==> src/rtl/instr_fetch_unit.sv <==
// instr_fetch_unit: IF stage with PC, 1-cycle imem requests, prefetch FIFO and redirect flush.
// Defining IFU_PERF_CNT_EN adds saturating fetch/redirect/stall counters.
module instr_fetch_unit #(
    parameter int                ADDR_W     = 64,
    parameter int                INSTR_W    = 32,
    parameter int                FIFO_DEPTH = 4,
    parameter logic [ADDR_W-1:0] RESET_PC   = '0
) (
    input  logic               clk_i,
    input  logic               reset_i,
    output logic               imem_req_valid_o,
    output logic [ADDR_W-1:0]  imem_req_addr_o,
    input  logic [INSTR_W-1:0] imem_rsp_data_i,
    input  logic               redirect_valid_i,
    input  logic [ADDR_W-1:0]  redirect_pc_i,
    output logic               valid_o,
    input  logic               ready_i,
    output logic [INSTR_W-1:0] instruction_o,
`ifdef IFU_PERF_CNT_EN
    output logic [ADDR_W-1:0]  PC_o,
    output logic [31:0]        perf_fetch_cnt_o,
    output logic [31:0]        perf_redirect_cnt_o,
    output logic [31:0]        perf_stall_cnt_o
`else
    output logic [ADDR_W-1:0]  PC_o
`endif
);
    localparam int PW = $clog2(FIFO_DEPTH);

    logic [ADDR_W-1:0]  r_pc;
    logic [ADDR_W-1:0]  r_rsp_pc;
    logic               r_inflight;
    logic [PW-1:0]      r_wptr;
    logic [PW-1:0]      r_rptr;
    logic [PW:0]        r_count;
    logic [INSTR_W-1:0] r_data [FIFO_DEPTH];
    logic [ADDR_W-1:0]  r_pcs  [FIFO_DEPTH];
    logic               w_valid;
    logic               w_pop;
    logic               w_push;
    logic               w_issue;
    logic [PW+1:0]      w_credit;

    // Occupancy after this edge, counting the word still in flight, must leave room for one more.
    assign w_valid  = r_count != '0;
    assign w_pop    = w_valid & ready_i;
    assign w_push   = r_inflight & ~redirect_valid_i;
    assign w_credit = {1'b0, r_count} + (PW+2)'(r_inflight) - (PW+2)'(w_pop);
    assign w_issue  = reset_i & ~redirect_valid_i & (w_credit < (PW+2)'(FIFO_DEPTH));

    assign imem_req_valid_o = w_issue;
    assign imem_req_addr_o  = r_pc;
    assign valid_o          = w_valid;
    assign instruction_o    = w_valid ? r_data[r_rptr] : '0;
    assign PC_o             = w_valid ? r_pcs[r_rptr] : '0;

    always_ff @(posedge clk_i or negedge reset_i) begin
        if (!reset_i) begin
            r_pc       <= RESET_PC;
            r_rsp_pc   <= '0;
            r_inflight <= 1'b0;
            r_wptr     <= '0;
            r_rptr     <= '0;
            r_count    <= '0;
        end else if (redirect_valid_i) begin
            r_pc       <= redirect_pc_i & ~ADDR_W'(3);
            r_inflight <= 1'b0;
            r_wptr     <= '0;
            r_rptr     <= '0;
            r_count    <= '0;
        end else begin
            if (w_issue) begin
                r_pc     <= r_pc + ADDR_W'(4);
                r_rsp_pc <= r_pc;
            end
            r_inflight <= w_issue;
            if (w_push)
                r_wptr <= r_wptr + PW'(1);
            if (w_pop)
                r_rptr <= r_rptr + PW'(1);
            r_count <= r_count + (PW+1)'(w_push) - (PW+1)'(w_pop);
        end
    end

    always_ff @(posedge clk_i) begin
        if (w_push) begin
            r_data[r_wptr] <= imem_rsp_data_i;
            r_pcs[r_wptr]  <= r_rsp_pc;
        end
    end

    assert property (@(posedge clk_i) disable iff (!reset_i)
        !(w_push && !w_pop && r_count == (PW+1)'(FIFO_DEPTH)));

`ifdef IFU_PERF_CNT_EN
    logic [31:0] r_fetch_cnt;
    logic [31:0] r_redirect_cnt;
    logic [31:0] r_stall_cnt;

    always_ff @(posedge clk_i or negedge reset_i) begin
        if (!reset_i) begin
            r_fetch_cnt    <= '0;
            r_redirect_cnt <= '0;
            r_stall_cnt    <= '0;
        end else begin
            if (w_issue && ~&r_fetch_cnt)
                r_fetch_cnt <= r_fetch_cnt + 32'd1;
            if (redirect_valid_i && ~&r_redirect_cnt)
                r_redirect_cnt <= r_redirect_cnt + 32'd1;
            if (w_valid && !ready_i && ~&r_stall_cnt)
                r_stall_cnt <= r_stall_cnt + 32'd1;
        end
    end

    assign perf_fetch_cnt_o    = r_fetch_cnt;
    assign perf_redirect_cnt_o = r_redirect_cnt;
    assign perf_stall_cnt_o    = r_stall_cnt;
`endif
endmodule

==> config.mk <==
export PLATFORM = asap7
export DESIGN_NAME = instr_fetch_unit
export DESIGN_NICKNAME = d
export VERILOG_FILES = /design/src/rtl/instr_fetch_unit.sv
export SDC_FILE = /design/constraint.sdc
export NUM_CORES = 1
export LEC_CHECK = 0
export BUFFER_PORTS_ARGS = -buffer_cell BUFx2_ASAP7_75t_R
export CAP_MARGIN = 40
export CORE_MARGIN = 2
export CORE_UTILIZATION = 55
export CORNER = TC
export DETAILED_ROUTE_END_ITERATION = 16
export PLACE_DENSITY_LB_ADDON = 0.15
export SLEW_MARGIN = 0
export SYNTH_ARGS = -nofsm -noshare
export SYNTH_HDL_FRONTEND = slang
export SYNTH_SLANG_ARGS = --single-unit
==> constraint.sdc <==
# times in ps, capacitances in fF
create_clock -name clk_i -period 370 [get_ports clk_i]
set_input_delay 37 -clock clk_i [delete_from_list [all_inputs] [get_ports clk_i]]
set_output_delay 37 -clock clk_i [all_outputs]
set_load 5 [all_outputs]
# == Word-level counts from Yosys, hierarchy flattened ==
# Memories as Yosys holds them, arrays and structs flattened.
# Index checks and enable logic that the tools add are counted.
# word_totals
mem_bits_rw,384
mem_count,2
out_inout_bits,162
in_bits,100
reg_bits,136
# op_classes
n_bitwise,5
n_addsub,7
mux,12
magnitude_cmp,1
n_reduce_logical,5
# mem_list
name,depth,width,read_ports,rd_clocked_by_memory_dff,wr,line_no,rtl
r_pcs,4,64,1,0,1,37,logic [ADDR_W-1:0] r_pcs [FIFO_DEPTH];
r_data,4,32,1,0,1,36,logic [INSTR_W-1:0] r_data [FIFO_DEPTH];
# op_table
cell,n
two-way mux 64 bit,3
"adder 64 x 3 -> 64 bit, second input constant",1
two-way mux 32 bit,1
two-way mux 2 bit,4
nonzero test 2 bit,3
"adder 2 x 1 -> 2 bit, second input constant",2
adder 3 x 1 -> 4 bit,1
bitwise AND 1 bit,4
"less-than comparator 4 x 3 -> 1 bit, second input constant",1
subtractor 4 x 1 -> 4 bit,1
adder 3 x 1 -> 3 bit,1
two-way mux 1 bit,3
two-way mux 3 bit,1
nonzero test 3 bit,1
subtractor 3 x 1 -> 3 bit,1
AND reduction 2 bit,1
inverter 1 bit,1

# == Logic depth before layout (Yosys ltp) ==
# Gate-level depths: netlist of run 1.
# logic_depth
word_depth,7
ltp_mapped,8

# == Worst setup path after synthesis of run 1 ==
# OpenSTA, ideal clock, no wires.
# synth_path
kind,register to register
from,"register r_pc[3], in the netlist imem_req_addr_o[3]"
to,"register r_pc[50], in the netlist imem_req_addr_o[50]"
path_stages_with_launch,7
t_arrival_ps,340.4
synth_period_minus_slack_ps,348.9
slack_ps,21.1
path_cell_list,DFFASRHQNx1 -> OR5x1 -> OR5x1 -> BUFx3 -> OR4x1 -> OR5x1 -> OA211x2
# synth_via
elab_chain_len,3
# synth_lines
item,line_no,rtl
from (decl),30,logic [ADDR_W-1:0] r_pc;
from (signal assigned),66,r_pc <= redirect_pc_i & ~ADDR_W'(3);
from (signal assigned),73,r_pc <= r_pc + ADDR_W'(4);
adder 64 x 3 -> 64 bit,73,
two-way mux 64 bit,72,if (w_issue) begin
two-way mux 64 bit,65,end else if (redirect_valid_i) begin
# Every way passes these cells. The select of a mux whose other input is x is not followed.
# A chain may end at the register's enable or synchronous reset.

# == Worst setup path in the final report of run 1 ==
# layout_path
from,register r_rptr[0]
to,output port PC_o[17]
# layout_via
elab_chain_len,2
# layout_lines
item,line_no,rtl
from (decl),34,logic [PW-1:0] r_rptr;
from (signal assigned),80,r_rptr <= r_rptr + PW'(1);
memory (4 x 64 bit),-,
two-way mux 64 bit,55,assign PC_o = w_valid ? r_pcs[r_rptr] : '0;
to (decl),25,output logic [ADDR_W-1:0] PC_o
# Every way passes these cells.

==> results of run 1 <==
logic make-up (layout without fill, tap and decap cells):
logic type,after synthesis,in the layout,share of synthesized area (%)
XOR/XNOR,30,30,1.346
adder cells (fa/ha/maj),1,1,0.05711
AO/OA/AOI/OAI,843,843,25.37
AND/OR/NAND/NOR,843,843,21.16
other,2,136,0.02448
flip-flops,508,508,44.68
buffers and inverters,463,983,7.355
synthesized netlist by cell type (2+ instances only):
| cell type | count | area [sq um] |
|---|---|---|
| INVx1 | 259 | 11.33 |
| NOR3x1 | 2 | 0.3208 |
| OR3x1 | 39 | 3.412 |
| XOR2x2 | 3 | 0.4811 |
| BUFx2 | 202 | 14.73 |
| AND3x1 | 12 | 1.050 |
| AO31x2 | 8 | 1.866 |
| XNOR2x2 | 27 | 4.330 |
| DFFASRHQNx1 | 132 | 50.04 |
| OR2x2 | 25 | 2.187 |
| OR5x1 | 24 | 2.799 |
| NAND3x1 | 2 | 0.3208 |
| AOI21x1 | 124 | 14.46 |
| AO21x1 | 165 | 14.43 |
| OA211x2 | 193 | 22.51 |
| AOI211x1 | 2 | 0.3499 |
| DFFHQNx1 | 376 | 109.6 |
| NOR2x1 | 70 | 6.124 |
| AND2x2 | 228 | 19.95 |
| AO22x1 | 14 | 1.837 |
| OA21x2 | 297 | 30.31 |
| OR4x1 | 62 | 6.328 |
| OAI21x1 | 33 | 3.849 |
| OAI22x1 | 3 | 0.4374 |
| NAND2x1 | 379 | 33.15 |
final cells by class:
type,count,area [sq um],area share (%)
sequential,508,159.7,36.92
tie,136,5.949,1.375
timing repair inverter,1,0.05832,0.01348
tap,233,6.794,1.571
inverter,259,11.46,2.649
clock inverter,10,0.8456,0.1955
clock buffer,42,11.68,2.700
multi-input combinational,1717,173.3,40.06
timing repair buffer,671,62.81,14.52
worst min-delay path: cells and delay by family:
kind                   cells  cell delay [ps]
buffers and inverters      4               66
AO/OA/AOI/OAI              1               20
repair_timing:
| action | 4_1_cts | 5_1_grt |
|---|---|---|
| hold buffers | 311 | 3 |
| endpoints found under the setup margin | 112 | 123 |
| resized for setup | 168 | 160 |
| pin swaps | 2 | 21 |
| setup buffers | 14 | 10 |
| gates cloned | 7 | 11 |
| hold endpoints to repair | 216 | 3 |
flip-flops by register name, summed over array words and instances, names as in the netlist:
name	count
imem_req_addr_o	62
r_rptr	2
r_rsp_pc	62
r_inflight	1
r_count	3
r_data	128
r_pcs	248
r_wptr	2
layer usage:
metal,global-route usage [%],part of all wire (%),vias to the layer above
M1,-,-,10069
M5,1.807,2.4,0
M4,2.973,12,215
M7,0,0,-
M3,24.45,49,1860
M2,27.57,36,14766
M6,0,0,0
metrics by stage:
step                      cell area, sq um  hold slack [ps]  instances  power, mW  setup slack (ps)
final                                432.6            4.339       3577      7.529            -44.52
after global routing                 432.6           0.2068       3577      7.744            -54.06
after CTS                            424.6         0.008132       3554      7.333            -18.32
after detailed placement             382.3            53.65       3170      5.777           0.09809
after global placement               381.4            53.14       3168      5.732           -0.1967
after floorplan                      363.3            15.84       2824      5.164             21.05
power breakdown:
part | internal [mW] | total, mW | leakage [nW] | switching (mW)
Sequential | 2.44 | 2.93 | 108 | 0.488
Clock | 0.678 | 1.26 | 19.2 | 0.580
Combinational | 1.78 | 3.34 | 273 | 1.56
placed cells by master, fill, tap and decap left out, types with 5 or more instances in the layout:
master       count
BUFx2          486
NAND2x2         26
BUFx16f         33
AO22x1          14
OR4x1           60
TIEHIx1        132
AND3x1          12
BUFx6f          86
OAI21x1         33
BUFx10          18
AOI21x1        124
OA21x2         297
BUFx4f           6
INVx1          257
OR5x1           22
BUFx12f         10
DFFHQNx1       376
XNOR2x2         27
NOR2x1          70
NAND2x1        353
BUFx8            8
AO31x2           8
DFFASRHQNx1    132
OA211x2        193
AO21x1         165
OR2x2           24
AND2x2         228
BUFx24           5
OR3x1           38
BUFx3           60
path summary, 6_finish.rpt:
| kind | start | end | slack, ps | cells past startpoint |
|---|---|---|---|---|
| worst max-delay path | r_rptr[0]$_DFFE_PN0P_ | PC_o[17] | -45 | 5 |
| worst min-delay path | redirect_pc_i[38] | imem_req_addr_o[38]$_DFFE_PN0P_ | 4 | 5 |
| worst max register to register | imem_req_addr_o[6]$_DFFE_PN0P_ | imem_req_addr_o[40]$_DFFE_PN0P_ | 3 | 6 |
| worst min register to register | r_pcs[1][35]$_DFFE_PP_ | r_pcs[1][35]$_DFFE_PP_ | 53 | 1 |
| max in group asynchronous | reset_i | r_rsp_pc[40]$_DFFE_PN0P_ | 208 | 6 |
| min in group asynchronous | reset_i | r_rsp_pc[13]$_DFFE_PN0P_ | 13 | 4 |
==> metrics.yaml, run 1 <==
hold_viol: 0
worstSetupStartpointType: "flop"
fmax_mhz: 2412
final_max_slew_viol_count: 0
gp_congestion: 0.5830
clockRootBuffer: "BUFx8"
die_width_um: 29.49
cp.arrival_ps: 378
setup_slack_ps: -44.52
path_cells: "BUFx3 -> BUFx16f -> OA211x2 -> OA21x2 -> BUFx6f"
clkTransAtPathRegs_ps: 19
crit_type: "flop to output port"
wl_per_cell_um: 2.482
clk_latency_ps: 100
worstMarginPinSlew_ps: 191.4
rsz0062_at_grt: "true"
drt_iter0_drc: 485
grt_first_pass_wirelength_um: 13350
synth_cell_types: 34
synthArstFlopShare_pct: 25.98
maxCapViolCount: 0
area_growth_pct: 21.03
dp_hpwl_um: 5460
synth_cells: 2690
route.m4.wl_um: 1099
ys_ff_latch: 508
io_buffers: 255
core_sq_um: 638.6
drc: 0
fin_nets: 3423
fin_setup_tns_ps: -1561
vias: 26910
first_pass_iters: 4
critPathSlowestCell: "OA211x2"
via_per_inst: 7.523
rows: 93
drive_above_1_share_pct: 46.08
yosysWarnings: 1
max_stage_delay_ps: 73
die_area_sq_um: 869.7
powerDensity_mw_per_mm2: 17410
relSlewSlack_pct: 40.20
failed_checks: "setup timing"
end_kind: "output port"
ys_seq_area_share_pct: 44.68
die_h_um: 29.49
period_share_pct: 112.0
grt_usage_pct: 11.71
peakVddDrop_uv: 6745
setup_viol_count_final: 94
status: "finished, violations left"
critPathBufInv: 3
cts-htree-levels: 1
start_util_pct: 55.96
synth_area_sq_um: 357.4
power_leakage_nw: 399.6
cts_made_buffers: 28
yosys_most_used_dff: "DFFHQNx1"
fin_util_pct: 67.73
m2_length_um: 3196
min_period_ps: 414.5
grt_pass1_vias: 24891
grt_start_max_net_pins: 93
cts_buffer_depth: 3
avgSynthCellArea_sq_um: 0.1329
critical_path.top_delay_family: "compound AO/OA/AOI/OAI gates"
required_ps: 333
overflow: 0
skew_ps: 10.42
n_antenna_cell: 0
cts_tree: "done"
drtAntennaViolNets: 0
num_io_pins: 262
wl_m3_um: 4370
hold_class: "input port to flop"
cts.sink_count: 508
finalWirelength_um: 8877
fillers: 3132
cp_max_fo: 48
Power figures use the tool's default switching activity.
==> run 2: changes to the inputs <==
CORE_UTILIZATION = 60   (was 55)
==> metrics.yaml, run 2 (same netlist as run 1, synthesis figures left out) <==
status: "finished, violations left"
failed_checks: "setup timing"
instances_no_fill: 3508
power_leakage_nw: 406.2
die_width_um: 28.41
cts-htree-levels: 1
power_frac_comb_pct: 44.1
start_util_pct: 61.07
p_switching_mw: 2.652
place_area_sq_um: 381.3
clk_latency_ps: 101
cts_made_buffers: 28
num_io_pins: 262
io_buffers: 255
grt_start_max_net_pins: 114
wl_per_cell_um: 2.537
largest_reg_flops: 248
pwr-share-seq_pct: 38.6
path_cells: "BUFx10 -> BUFx16f -> NAND2x1 -> OA211x2 -> OA21x2 -> BUFx3"
fillers: 2740
fmax_mhz: 2530
fin_nets: 3409
setup_slack_ps: -25.19
worstSetupStartpointType: "flop"
fin_area_sq_um: 432.6
drive_above_1_share_pct: 46.07
setup_viol_count_final: 129
end_kind: "output port"
drc: 0
drtAntennaViolNets: 0
fin_util_pct: 73.92
dp_cells: 3118
critPathSlowestCell: "DFFASRHQNx1"
finalWirelength_um: 8900
hold_viol: 0
period_share_pct: 106.8
drt_iter0_drc: 730
top_register: "r_pcs"
vias: 27104
gp_congestion: 0.6004
relSlewSlack_pct: 24.37
area_growth_pct: 21.04
layout_common_cells: "BUFx2, DFFHQNx1, NAND2x1"
intPower_mw: 4.937
grt_usage_pct: 12.38
maxCapViolCount: 0
n_antenna_cell: 0
cts_tree: "done"
min_period_ps: 395.2
rsz0062_at_grt: "true"
p_clk_share_pct: 17.3
reg_top3: "r_pcs (248), r_data (128)"
cts_buffer_depth: 3
cts.sink_count: 508
worstMarginPinSlew_ps: 242.0
grt_first_pass_wirelength_um: 13120
skew_ps: 11.66
grt_pass1_vias: 24663
overflow: 0
final_common_cell: "BUFx2"
peakVddDrop_uv: 6245
via_per_inst: 7.726
cp_max_fo: 42
crit_type: "flop to output port"
pre_cts_slack_ps: 16.84
cp.arrival_ps: 358
dp_hpwl_um: 5312
first_pass_iters: 4
hold_class: "input port to flop"
required_ps: 333
clkTransAtPathRegs_ps: 19
final_max_slew_viol_count: 0
die_area_sq_um: 806.9
die_h_um: 28.41
powerDensity_mw_per_mm2: 17540
core_sq_um: 585.2
max_stage_delay_ps: 73
p_sw_share_pct: 34.95
rows: 89
clockRootBuffer: "BUFx8"
run 2: worst paths after layout:
path | from | endpoint | slack (ps) | depth (start not counted)
setup / recovery | r_rptr[1]$_DFFE_PN0P_ | instruction_o[21] | -25 | 6
hold / removal | redirect_pc_i[18] | imem_req_addr_o[18]$_DFFE_PN0P_ | 4 | 5
setup reg to reg | r_inflight$_DFF_PN0_ | r_data[1][23]$_DFFE_PP_ | -24 | 8
hold reg to reg | r_pcs[1][10]$_DFFE_PP_ | r_pcs[1][10]$_DFFE_PP_ | 53 | 1
max in group asynchronous | reset_i | r_rsp_pc[44]$_DFFE_PN0P_ | 226 | 4
min in group asynchronous | reset_i | imem_req_addr_o[24]$_DFFE_PN0P_ | 4 | 3
run 2: metrics by stage:
step                      hold WS, ps  power, mW  setup TNS (ps)
after floorplan                 15.84      5.164               0
after global placement          53.14      5.724               0
after detailed placement        53.69      5.766               0
after CTS                      0.2212      7.184           -1758
after global routing           0.1723      7.792           -2911
final                           3.670      7.589           -1357
run 2: routing by layer:
layer / track usage [%] / vias to the layer above / wire length, um
M3: 25.85 / 2087 / 4356
M1: - / 10042 / -
M6: 0.02281 / 2 / 1
M5: 1.874 / 4 / 251
M7: 0.06250 / - / 5
M2: 28.54 / 14743 / 3001
M4: 3.883 / 226 / 1285
run 2: power groups by stage:
stage	Clock, mW	Sequential, mW	Combinational (mW)
final	1.31	2.93	3.35
after global placement	0	2.96	2.77
after floorplan	0	2.91	2.25
after global routing	1.35	2.96	3.48
after detailed placement	0	2.97	2.79
after CTS	1.31	2.91	2.96
run 2: critical path, delay by kind of cell (launching register included):
kind,cells,cell delay (ps)
buffers and inverters,3,90
and+or+nand+nor,1,23
AOI/OAI and AO/OA,2,52
DFF,1,73
run 2: repair_timing:
action / 4_1_cts / 5_1_grt
pin swaps: 1 / 69
setup endpoints to repair: 96 / 98
setup buffers: 11 / 9
cloned: 5 / 18
hold buffers: 294 / 2
gates resized for setup: 28 / 288
endpoints found under the hold margin: 240 / 2
run 2: final cells by class:
cell class / count / area (sq um) / share of cell area (%)
sequential: 508 / 159.7 / 36.91
multi-input combinational: 1717 / 173.9 / 40.19
tap: 178 / 5.190 / 1.200
timing repair buffer: 658 / 63.15 / 14.60
inverter: 259 / 11.39 / 2.632
clock buffer: 42 / 12.15 / 2.808
tie: 136 / 5.949 / 1.375
clock inverter: 10 / 1.225 / 0.2831
==> run 3: changes to the inputs <==
ABC_AREA = 1   (was not set)
==> metrics.yaml, run 3 <==
status: "finished, violations left"
failed_checks: "setup timing"
cp.arrival_ps: 349
synth_xor_area_share_pct: 1.537
start_util_pct: 60.89
m3_usage_pct: 25.50
fin_setup_tns_ps: -370.5
num_io_pins: 262
clockRootBuffer: "BUFx8"
crit_end: "PC_o[32]"
worstMarginPinSlew_ps: 226.0
drc: 0
drt_iter0_drc: 643
rows: 89
min_period_ps: 386.3
n_antenna_cell: 0
fmax_mhz: 2589
rsz0062_at_grt: "true"
drtAntennaViolNets: 0
yosys_most_used_dff: "DFFHQNx1"
crit_start: "r_count[0]$_DFF_PN0_"
cp_max_fo: 47
synth_comb_area_leader: "compound AO/OA/AOI/OAI gates"
skew_ps: 10.99
grt_usage_pct: 12.15
die_h_um: 28.32
final_max_slew_viol_count: 0
cts-htree-levels: 1
grt_first_pass_wirelength_um: 12830
clk_latency_ps: 99
setup_viol_count_final: 80
wl_per_cell_um: 2.454
synth_cell_types: 30
netlist.area_leader.share_pct: 30.91
layout_common_cells: "AO21x1, NOR2x1, BUFx2"
worstSetupStartpointType: "flop"
top_register: "r_pcs"
peakVddDrop_uv: 8494
largest_reg_flops: 248
synth_common_cells: "AO21x1, NOR2x1, DFFHQNx1"
m2_usage_pct: 29.15
synthAdderAreaFrac_pct: 0.05754
hold_class: "input port to flop"
cts_tree: "done"
die_area_sq_um: 801.7
grt_util_m4_pct: 2.730
core_sq_um: 582.6
clkTransAtPathRegs_ps: 19
vias: 26460
reg2reg_to: "imem_req_addr_o[7]$_DFFE_PN0P_"
gp_congestion: 0.5771
finalWirelength_um: 8631
cts.sink_count: 508
io_buffers: 255
setup_slack_ps: -16.28
yosysWarnings: 1
ys_seq_area_share_pct: 45.01
synth_simple_gate_area_share_pct: 18.37
reg2reg_slack_ps: 11
overflow: 0
die_width_um: 28.32
grt_start_max_net_pins: 103
reg_top3: "r_pcs (248), r_data (128)"
maxCapViolCount: 0
pre_cts_slack_ps: 41.65
ys_ff_latch: 508
fin_nets: 3420
synth_area_sq_um: 354.7
dp_hpwl_um: 5107
synth_cells: 2690
hold_viol: 0
r2r_cells: 10
grt_pass1_vias: 23764
end_kind: "output port"
required_ps: 333
powerDensity_mw_per_mm2: 17610
fillers: 2808
area_growth_pct: 19.51
power_leakage_nw: 357.6
yosysMostFrequentCell: "AO21x1"
yosys-top-cells-area: "DFFHQNx1, AO21x1, DFFASRHQNx1"
cts_buffer_depth: 3
finalPower_mw: 7.464
fin_util_pct: 72.77
via_per_inst: 7.523
final_common_cell: "AO21x1"
relSlewSlack_pct: 29.39
synth-compound-area-share_pct: 28.83
first_pass_iters: 4
cts_made_buffers: 27
r2r_start: "r_count[0]$_DFF_PN0_"
drive_above_1_share_pct: 23.48
crit_type: "flop to output port"
synthArstFlopShare_pct: 25.98
avgSynthCellArea_sq_um: 0.1319
synth_top_cell_by_area: "DFFHQNx1"
busiest_layer: "M2"
period_share_pct: 104.4
==> run 3: through the flow <==
stage | hold WS, ps | area [sq um] | instances
finish | 5.191 | 424.0 | 3517
floorplan | 15.84 | 360.6 | 2824
CTS | 0.1860 | 418.7 | 3491
global placement | 61.34 | 376.3 | 3099
detailed placement | 61.59 | 376.5 | 3100
global route | 0.01313 | 424.0 | 3517
==> run 3: logic make-up (layout without fill, tap and decap cells) <==
family	Yosys count	after routing
flip-flops	508	508
AND/OR/NAND/NOR	722	722
other	2	136
adder cells (fa/ha/maj)	1	1
AO/OA/AOI/OAI	1067	1067
buffers and inverters	356	871
XOR/XNOR	34	34
==> run 3: layout make-up <==
type / count / area (sq um) / share of cell area [%]
tie cells: 136 / 5.949 / 1.403
flip-flops and latches: 508 / 159.7 / 37.66
multi-input cells: 1824 / 173.2 / 40.85
clock buffers: 42 / 10.88 / 2.565
clock inverters: 7 / 0.5978 / 0.1410
repair buffers: 659 / 60.89 / 14.36
repair inverters: 1 / 0.07290 / 0.01719
inverters: 162 / 7.509 / 1.771
well taps: 178 / 5.190 / 1.224
==> run 3: report_power, final <==
part / internal (mW) / switching [mW]
Combinational: 1.58 / 1.78
Sequential: 2.50 / 0.426
Clock: 0.624 / 0.562
Total: 4.70 / 2.76
==> run 3: repair_timing <==
item,CTS,global route
hold endpoints to repair,237,0
hold buffers,321,0
gates cloned,13,14
setup buffers,8,12
resized for setup,148,35
setup endpoints to repair,96,95
pin swaps,3,27
==> run 3: metal layers <==
layer	wire length, um	share of wire (%)
M5	186	2.2
M2	3141	36
M6	0	0
M4	1067	12
M3	4237	49
M7	0	0
==> run 3: worst min-delay path by stage <==
| stage | slack [ps] | to | from | depth (start not counted) |
|---|---|---|---|---|
| after floorplan | 16 | imem_req_addr_o[10]$_DFFE_PN0P_ | reset_i | 0 |
| after global placement | 61 | imem_req_addr_o[47]$_DFFE_PN0P_ | redirect_pc_i[47] | 3 |
| after detailed placement | 62 | imem_req_addr_o[28]$_DFFE_PN0P_ | redirect_pc_i[28] | 3 |
| after CTS | 0.2 | imem_req_addr_o[37]$_DFFE_PN0P_ | redirect_pc_i[37] | 6 |
| after global routing | 0.01 | imem_req_addr_o[51]$_DFFE_PN0P_ | redirect_pc_i[51] | 6 |
| final | 5 | imem_req_addr_o[51]$_DFFE_PN0P_ | redirect_pc_i[51] | 6 |
==> run 3: critical path, cell delays in order, from the launching register on <==
cell         delay [ps]
DFFASRHQNx1          78
AND3x4               43
BUFx16f              33
AOI21x1              38
BUFx3                32
